===== config.mk =====
export PLATFORM = ihp-sg13g2
export DESIGN_NAME = mem_port_arbiter
export DESIGN_NICKNAME = d
export VERILOG_FILES = /design/src/rtl/mem_port_arbiter.sv
export SDC_FILE = /design/constraint.sdc
export NUM_CORES = 1
export LEC_CHECK = 0
export ABC_AREA = 1
export BUFFER_PORTS_ARGS = -buffer_cell sg13g2_buf_2
export CORE_UTILIZATION = 49
export CTS_BUF_LIST = sg13g2_buf_8
export CTS_CLUSTER_SIZE = 7
export DETAILED_ROUTE_END_ITERATION = 10
export PLACE_DENSITY = 0.81
export SYNTH_ARGS = -nofsm -noshare
export SYNTH_HDL_FRONTEND = slang
export SYNTH_SLANG_ARGS = --single-unit

===== constraint.sdc =====
create_clock -name clk -period 1 [get_ports clk]
set_clock_uncertainty 0.05 [all_clocks]
set_input_delay 0.05 -clock clk [delete_from_list [all_inputs] [get_ports clk]]
set_output_delay 0.05 -clock clk [all_outputs]
set_load 0.05 [all_outputs]

===== src/rtl/mem_port_arbiter.sv =====
// Shares one memory port between instruction fetch and load/store, one transaction in flight.
// Optional round-robin tie-break is enabled by defining MEM_ARB_RR_EN (default: LSU wins ties).
module mem_port_arbiter #(
  parameter int ADDR_W = 32,
  parameter int DATA_W = 32
) (
  input  logic                clk,
  input  logic                reset,
  input  logic                if_req_valid,
  input  logic [ADDR_W-1:0]   if_req_addr,
  output logic                if_req_ready,
  output logic                if_rsp_valid,
  output logic [DATA_W-1:0]   if_rsp_data,
  input  logic                lsu_req_valid,
  input  logic                lsu_req_we,
  input  logic [ADDR_W-1:0]   lsu_req_addr,
  input  logic [DATA_W-1:0]   lsu_req_wdata,
  input  logic [DATA_W/8-1:0] lsu_req_wmask,
  output logic                lsu_req_ready,
  output logic                lsu_rsp_valid,
  output logic [DATA_W-1:0]   lsu_rsp_data,
  output logic                mem_req_valid,
  input  logic                mem_req_ready,
  output logic                mem_req_we,
  output logic [ADDR_W-1:0]   mem_req_addr,
  output logic [DATA_W-1:0]   mem_req_wdata,
  output logic [DATA_W/8-1:0] mem_req_wmask,
  input  logic                mem_rsp_valid,
  input  logic [DATA_W-1:0]   mem_rsp_data,
  output logic                busy
);

  localparam int MASK_W = DATA_W / 8;
  localparam logic [1:0] IDLE  = 2'd0;
  localparam logic [1:0] ISSUE = 2'd1;
  localparam logic [1:0] WAIT  = 2'd2;
  localparam logic [1:0] RESP  = 2'd3;

  logic [1:0]        state_r;
  logic [1:0]        state_nxt_s;
  logic              owner_lsu_r;
  logic              we_r;
  logic [ADDR_W-1:0] addr_r;
  logic [DATA_W-1:0] wdata_r;
  logic [MASK_W-1:0] wmask_r;
  logic [DATA_W-1:0] rsp_data_r;
  logic              grant_lsu_s;
  logic              accept_s;

`ifdef MEM_ARB_RR_EN
  logic last_lsu_r;

  // Tie goes to whoever lost the previous grant; a lone requester always wins.
  always_comb begin
    grant_lsu_s = lsu_req_valid;
    if (if_req_valid && lsu_req_valid) begin
      grant_lsu_s = ~last_lsu_r;
    end else begin
      grant_lsu_s = lsu_req_valid;
    end
  end

  // Remember the most recent grant for the next tie.
  always_ff @(posedge clk) begin
    if (reset) begin
      last_lsu_r <= 1'b0;
    end else if (accept_s) begin
      last_lsu_r <= grant_lsu_s;
    end else begin
      last_lsu_r <= last_lsu_r;
    end
  end
`else
  assign grant_lsu_s = lsu_req_valid;
`endif

  assign accept_s = (state_r == IDLE) && (if_req_valid || lsu_req_valid);

  // Transaction sequencing.
  always_comb begin
    state_nxt_s = state_r;
    case (state_r)
      IDLE:    state_nxt_s = accept_s ? ISSUE : IDLE;
      ISSUE:   state_nxt_s = mem_req_ready ? WAIT : ISSUE;
      WAIT:    state_nxt_s = mem_rsp_valid ? RESP : WAIT;
      RESP:    state_nxt_s = IDLE;
      default: state_nxt_s = IDLE;
    endcase
  end

  // State, latched request fields and captured response data.
  always_ff @(posedge clk) begin
    if (reset) begin
      state_r     <= IDLE;
      owner_lsu_r <= 1'b0;
      we_r        <= 1'b0;
      addr_r      <= '0;
      wdata_r     <= '0;
      wmask_r     <= '0;
      rsp_data_r  <= '0;
    end else begin
      state_r <= state_nxt_s;
      if (accept_s) begin
        owner_lsu_r <= grant_lsu_s;
        we_r        <= grant_lsu_s ? lsu_req_we : 1'b0;
        addr_r      <= grant_lsu_s ? lsu_req_addr : if_req_addr;
        wdata_r     <= grant_lsu_s ? lsu_req_wdata : '0;
        wmask_r     <= grant_lsu_s ? lsu_req_wmask : '0;
      end
      if ((state_r == WAIT) && mem_rsp_valid) begin
        rsp_data_r <= mem_rsp_data;
      end
    end
  end

  // Reset masks every output so nothing leaks from an interrupted transaction.
  assign if_req_ready  = ~reset && (state_r == IDLE) && if_req_valid && ~grant_lsu_s;
  assign lsu_req_ready = ~reset && (state_r == IDLE) && lsu_req_valid && grant_lsu_s;
  assign mem_req_valid = ~reset && (state_r == ISSUE);
  assign mem_req_we    = ~reset && we_r;
  assign mem_req_addr  = reset ? '0 : addr_r;
  assign mem_req_wdata = reset ? '0 : wdata_r;
  assign mem_req_wmask = reset ? '0 : wmask_r;
  assign if_rsp_valid  = ~reset && (state_r == RESP) && ~owner_lsu_r;
  assign lsu_rsp_valid = ~reset && (state_r == RESP) && owner_lsu_r;
  assign if_rsp_data   = reset ? '0 : rsp_data_r;
  assign lsu_rsp_data  = reset ? '0 : rsp_data_r;
  assign busy          = ~reset && (state_r != IDLE);

endmodule


==> results.json, run 1 <==
{
  "cts-root-to-sink-buffers": 2,
  "netlist_instances": 876,
  "grt_max_degree": 17,
  "finalWirelength_um": 29200,
  "finish.net_count": 1500,
  "antenna-diode-count": 0,
  "synth_xor_xnor_area_share_pct": 0,
  "synthDistinctLibCells": 18,
  "holdCritPathClass": "primary input to flop",
  "r2r_end": "wdata_r[8]",
  "detailedPlacementHpwl_um": 21500,
  "syn_area_um2": 11000,
  "die_area_um2": 34200,
  "grt_antenna_before_repair": 0,
  "seqPwrFrac_pct": 55.6,
  "yosysWarnings": 1,
  "clk_pin_slew_worst_paths_ps": 30,
  "maxCapViolCount": 0,
  "cts_tree": "done",
  "power.share.combinational_pct": 23.8,
  "seq_area_frac_synth_pct": 46.3,
  "timing.setup.tns_ps": 0,
  "core.rowCount": 39,
  "detailedPlace.worstSlack_ps": -198,
  "synthMuxAreaShare_pct": 0,
  "p_leak_nw": 483,
  "worst-slew-pin-transition_ps": 165,
  "finalWeightedCongestion": 0.600,
  "vdd.ir_drop.worst_v": 0.0256,
  "vias_per_cell": 4.66,
  "final_design_area_no_fill_um2": 16200,
  "critPathRequiredTime_ps": 900,
  "rrSetupSlack_ps": 10,
  "crit-reg2reg-launch": "state_r[0]",
  "max_clock_freq_mhz": 1000,
  "finalHoldWorstSlack_ps": 15.5,
  "cts_made_buffers": 17,
  "metal2Wirelength_um": 16100,
  "latest_clock_arrival_within_the_worst_skew_pair_ps": 230,
  "h-tree-depth": 4,
  "layout.cells.most_common_list": "sg13g2_buf_2 (290), sg13g2_nand2_1 (186), sg13g2_inv_1 (177)",
  "synth_compound_area_share_pct": 5.77,
  "net_switching_power_figure_w": 0.00259,
  "first_global_vias": 6506,
  "grt_remaining_overflow": 0,
  "final-instance-count-excl-fill": 1367,
  "synth_simple_gate_area_share_pct": 31.5,
  "reg2reg_depth": 8,
  "setup_viol": 0,
  "intPower_w": 0.00861,
  "layout.cells.most_common": "sg13g2_buf_2",
  "post_drt_wl_per_cell_um": 21.4,
  "critical_path.startpoint_type": "flop",
  "top_level_ports": 278,
  "rsz0062_at_grt": "true",
  "port_buffers": 277,
  "slew_viol_final": 0,
  "status": "finished, violations left",
  "hold_path_startpoint": "mem_req_ready",
  "synth_comb_area_leader": "simple AND/OR/NAND/NOR gates",
  "final_layout_size_suffix_gt1_share_pct": 26.7,
  "postRouteAntennaNets": 0,
  "dpl-instance-area_um2": 14200,
  "power_per_cell_area_nw_per_um2": 689,
  "areaGrowthSynthToFinish_pct": 47.8,
  "die_w_um": 185,
  "pre_repair_dr_iteration_count": 5,
  "critical_path_class": "flop to primary output",
  "crit_path_end_kind": "primary output",
  "cts_root_buffer": "sg13g2_buf_8",
  "failed_checks": "max-fanout violations",
  "synth_area_per_cell_um2": 12.6,
  "grt_first_pass_wirelength_um": 43100,
  "sw_frac_of_total_pct": 23.1,
  "floorplan.tapcells": 0,
  "cp.arrival_ps": 900,
  "dpl.cell_count": 1263,
  "cp_endpoint": "if_req_ready",
  "core_area_um2": 22000,
  "drv_fanout": 1,
  "setup_slack_ps": 1.18,
  "min_period_ps": 999,
  "synth-seq-cells": 104,
  "dr_wl_metal3_um": 11900,
  "cp-startpoint": "state_r[0]",
  "first_iter_violations": 311,
  "hold_viol_final": 0,
  "timing.slew.headroom_pct": 93.4,
  "track_usage_pct": 11.1,
  "critPathMaxFanout": 3,
  "start_util_pct": 50.0,
  "final.period_utilization_pct": 99.9,
  "tritoncts_num_sinks": 104,
  "fp.dieH_um": 185,
  "wl_metal4_um": 1170,
  "routed-via-count": 6366,
  "clock_power_share_pct": 20.6,
  "drt_drc_violations_left": 0
}
-- per-layer routing --
layer / share of wire, % / up-vias / track usage [%]
Metal1: - / 3435 / -
Metal2: 55 / 2776 / 28.8
Metal3: 41 / 155 / 16.4
Metal4: 4.0 / 0 / 0.501
Metal5: 0 / - / 0
-- synthesized netlist by cell type --
cell / instances / area (um2)
sg13g2_buf_1: 44 / 319
sg13g2_buf_2: 19 / 172
sg13g2_buf_4: 12 / 174
sg13g2_buf_8: 8 / 189
sg13g2_dfrbpq_1: 104 / 5090
sg13g2_inv_1: 170 / 925
sg13g2_inv_2: 2 / 14.5
sg13g2_nand2_1: 197 / 1430
sg13g2_nand2_2: 5 / 54.4
sg13g2_nand2b_1: 1 / 9.07
sg13g2_nand3_1: 2 / 18.1
sg13g2_nor2_1: 132 / 958
sg13g2_nor2_2: 2 / 21.8
sg13g2_nor2b_1: 103 / 934
sg13g2_nor3_1: 2 / 18.1
sg13g2_nor4_1: 2 / 21.8
sg13g2_o21ai_1: 70 / 635
sg13g2_tiehi: 1 / 7.26
-- area by class of cell --
type	instances	area, um2
timing repair buffer	446	4830
clock inverter	8	43.5
tie	104	755
sequential	104	5100
clock buffer	17	401
multi-input combinational	516	4170
fill	1040	5760
inverter	172	953
-- sequential cells by signal (all words and copies together), names as in the netlist --
name         flops
state_r          2
addr_r          32
owner_lsu_r      1
wdata_r         32
rsp_data_r      32
wmask_r          4
we_r             1
-- how the worst min path moves through the flow --
| stage | slack [ps] | to | cells past startpoint |
|---|---|---|---|
| 3_5_place_dp | 180 | wdata_r[17] | 3 |
| 6_report | 20 | state_r[1] | 3 |
| 3_3_place_gp | 180 | wdata_r[21] | 3 |
| 2_1_floorplan | 110 | wdata_r[23] | 2 |
| 4_1_cts | 1 | state_r[1] | 3 |
| 5_1_grt | 8 | state_r[1] | 3 |
-- metrics by stage --
| step | total power, W | util, % |
|---|---|---|
| after floorplan | 0.00786 | - |
| after global placement | 0.00848 | 64.6 |
| after detailed placement | 0.00853 | 64.7 |
| after CTS | 0.0111 | 72.4 |
| after global routing | 0.0116 | 73.8 |
| final | 0.0112 | 73.8 |
-- critical path, stage by stage (launching register included) --
cell and delay, ps:
sg13g2_dfrbpq_2 190, sg13g2_nor2_2 80, sg13g2_buf_2 100, sg13g2_inv_2 40
sg13g2_nor4_2 130, sg13g2_buf_8 140
-- timing repair --
item / CTS / global route
hold buffers: 69 / 0
hold endpoints to repair: 70 / 0
gates resized for setup: 16 / 45
setup endpoints to repair: 3 / 84
setup buffers: 3 / 7
pin swaps: 1 / 3
-- power by group through the flow --
stage | clock [W] | sequential [W] | combinational [W]
after floorplan | 0 | 0.00627 | 0.00159
final | 0.00231 | 0.00623 | 0.00266
after global routing | 0.00251 | 0.00625 | 0.00289
after CTS | 0.00234 | 0.00623 | 0.00248
after global placement | 0 | 0.00627 | 0.00221
after detailed placement | 0 | 0.00629 | 0.00225
-- cells by family after synthesis --
| kind of cell | Yosys count |
|---|---|
| compound gates | 70 |
| buf+inv | 255 |
| flops | 104 |
| other cells | 1 |
| simple gates | 446 |
No activity file was read; power rests on OpenSTA's default activity.
==> run 2, diff against run 1 <==
--- a/config.mk
+++ b/config.mk
@@ -7,11 +7,10 @@
 export LEC_CHECK = 0
 export ABC_AREA = 1
 export BUFFER_PORTS_ARGS = -buffer_cell sg13g2_buf_2
-export CORE_UTILIZATION = 49
+export CORE_UTILIZATION = 46
 export CTS_BUF_LIST = sg13g2_buf_8
-export CTS_CLUSTER_SIZE = 7
 export DETAILED_ROUTE_END_ITERATION = 10
-export PLACE_DENSITY = 0.81
+export PLACE_DENSITY = 0.79
 export SYNTH_ARGS = -nofsm -noshare
 export SYNTH_HDL_FRONTEND = slang
 export SYNTH_SLANG_ARGS = --single-unit
==> constraint.sdc (replaced) <==
create_clock -name clk -period 0.9 [get_ports clk]
set_clock_uncertainty 0.05 [all_clocks]
set_input_delay 0.045 -clock clk [delete_from_list [all_inputs] [get_ports clk]]
set_output_delay 0.045 -clock clk [all_outputs]
set_load 0.05 [all_outputs]
==> run 2 against run 1 <==
Effect of this change:
- utilization increased by 3.9 points
- design area increased by 12%
- the run ends with max-fanout violations, negative setup slack unresolved
- largest cell class is now non-clock buffers
- first-iteration DRC count increased by 36%
==> results.json, run 2 (synthesized netlist as in run 1, its figures left out) <==
{
  "maxCapViolCount": 0,
  "first_iter_violations": 423,
  "h-tree-depth": 4,
  "crit_top_cell": "sg13g2_buf_8",
  "rrSetupSlack_ps": -150,
  "tritoncts_num_sinks": 104,
  "grt_remaining_overflow": 0,
  "finalWirelength_um": 33200,
  "min_period_ps": 1050,
  "critical_path.startpoint_type": "flop",
  "start_util_pct": 47.2,
  "n_fill_cell": 937,
  "hold_path_startpoint": "lsu_req_addr[19]",
  "drt_drc_violations_left": 0,
  "finish.net_count": 1512,
  "rsz0062_at_grt": "true",
  "crit-reg2reg-launch": "state_r[0]",
  "post_drt_wl_per_cell_um": 24.1,
  "detailedPlacementHpwl_um": 22200,
  "clk_pin_slew_worst_paths_ps": 30,
  "grt_max_degree": 17,
  "postRouteAntennaNets": 0,
  "metal2Wirelength_um": 19200,
  "p_leak_nw": 515,
  "finalHoldWorstSlack_ps": 78.1,
  "hold-path-cell-count": 6,
  "layout.cells.most_common_list": "sg13g2_buf_2 (279), sg13g2_inv_1 (176), sg13g2_tiehi (104)",
  "power_per_cell_area_nw_per_um2": 748,
  "worst-slew-pin-transition_ps": 201,
  "timing.slew.headroom_pct": 92.0,
  "layout.cells.most_common": "sg13g2_buf_2",
  "max_stage_delay_ps": 190,
  "final.period_utilization_pct": 117,
  "final-instance-count-excl-fill": 1379,
  "vias_per_cell": 4.88,
  "port_buffers": 277,
  "max_clock_freq_mhz": 951,
  "finalWeightedCongestion": 0.608,
  "first_global_vias": 6655,
  "areaGrowthSynthToFinish_pct": 64.8,
  "floorplan.tapcells": 0,
  "final_design_area_no_fill_um2": 18100,
  "cts_made_buffers": 17,
  "die_w_um": 190,
  "r2r_end": "rsp_data_r[30]",
  "critPathMaxFanout": 7,
  "status": "finished, violations left",
  "setup_slack_ps": -151,
  "grt_first_pass_wirelength_um": 48500,
  "power.total_w": 0.0136,
  "largest_registers": "addr_r (32), rsp_data_r (32), wdata_r (32)",
  "die_area_um2": 36000,
  "crit_path_end_kind": "flop",
  "area_of_the_multi_input_gates_um2": 4680,
  "holdCritPathClass": "primary input to flop",
  "fp.dieH_um": 190,
  "antenna-diode-count": 0,
  "dpl-instance-area_um2": 14700,
  "vdd.ir_drop.worst_v": 0.00732,
  "slew_viol_final": 0,
  "top_level_ports": 278,
  "setup_viol": 107,
  "core_area_um2": 23300,
  "core.rowCount": 40,
  "latest_clock_arrival_within_the_worst_skew_pair_ps": 230,
  "min_to": "addr_r[19]",
  "cts_root_buffer": "sg13g2_buf_8",
  "failed_checks": "max-fanout violations, negative setup slack",
  "cp.arrival_ps": 1110,
  "dr_wl_metal3_um": 12500,
  "cells_traversed_along_the_worst_timing_path": "buf_2 -> inv_2 -> nand3_1 -> buf_8 -> buf_8 -> buf_4 -> o21ai_1 -> nor2b_2",
  "timing.setup.tns_ps": -8540,
  "hold_viol_final": 0,
  "critical_path_class": "flop to flop",
  "critPathRequiredTime_ps": 960,
  "wl_metal4_um": 1490,
  "track_usage_pct": 11.8,
  "dpl.cell_count": 1265,
  "reg2reg_depth": 8,
  "drv_fanout": 1,
  "final_layout_size_suffix_gt1_share_pct": 39.7,
  "critical-path-slowest-cell": "sg13g2_dfrbpq_2",
  "pre_repair_dr_iteration_count": 4,
  "seq_area_um2": 5100,
  "routed-via-count": 6727,
  "cts_tree": "done",
  "grt_antenna_before_repair": 0,
  "cts-root-to-sink-buffers": 2
}
## run 2: critical path, delay by kind of cell, from the launching register on
kind,cells,cell delay (ps)
buffers and inverters,5,400
DFF,1,190
and+or+nand+nor,2,170
AOI/OAI and AO/OA,1,130
## run 2: worst max path at each step
stage,slack [ps],start,end
detailed placement,-280,state_r[1],addr_r[12]
global route,-210,state_r[1],addr_r[28]
floorplan,-70,reset,lsu_rsp_data[24]
CTS,-140,state_r[0],lsu_req_ready
finish,-150,state_r[0],rsp_data_r[30]
global placement,-60,state_r[1],wdata_r[8]
## run 2: repair_timing
item / in CTS / in global routing
endpoints found under the setup margin: 93 / 126
setup buffers: 16 / 7
endpoints found under the hold margin: 70 / 0
gates cloned: 0 / 0
gates resized for setup: 147 / 95
pin swaps: 6 / 12
hold buffers: 70 / 0
## run 2: layer usage
layer / track usage (%) / vias up / part of all wire (%)
Metal2: 32.9 / 3038 / 58
Metal5: 0 / - / 0
Metal3: 16.1 / 222 / 38
Metal1: - / 3467 / -
Metal4: 0.422 / 0 / 4.5
## run 2: final cells by class
| cell class | instances | area share (%) |
|---|---|---|
| clock inverters | 8 | 0.240 |
| repair buffers | 458 | 34.1 |
| inverters | 172 | 5.29 |
| multi-input cells | 516 | 25.8 |
| flip-flops and latches | 104 | 28.1 |
| clock buffers | 17 | 2.21 |
| tie cells | 104 | 4.17 |
## run 2: where the power goes
| part | internal, W | switching, W |
|---|---|---|
| clock | 0.00141 | 0.00117 |
| combinational | 0.00207 | 0.00198 |
| sequential | 0.00685 | 0.0000820 |
## run 2: stage by stage
stage / utilization [%] / setup slack, ps
5_1_grt: 77.8 / -212
3_5_place_dp: 63.1 / -277
3_3_place_gp: 63.1 / -64.9
4_1_cts: 75.3 / -141
2_1_floorplan: - / -68.4
6_report: 77.8 / -151
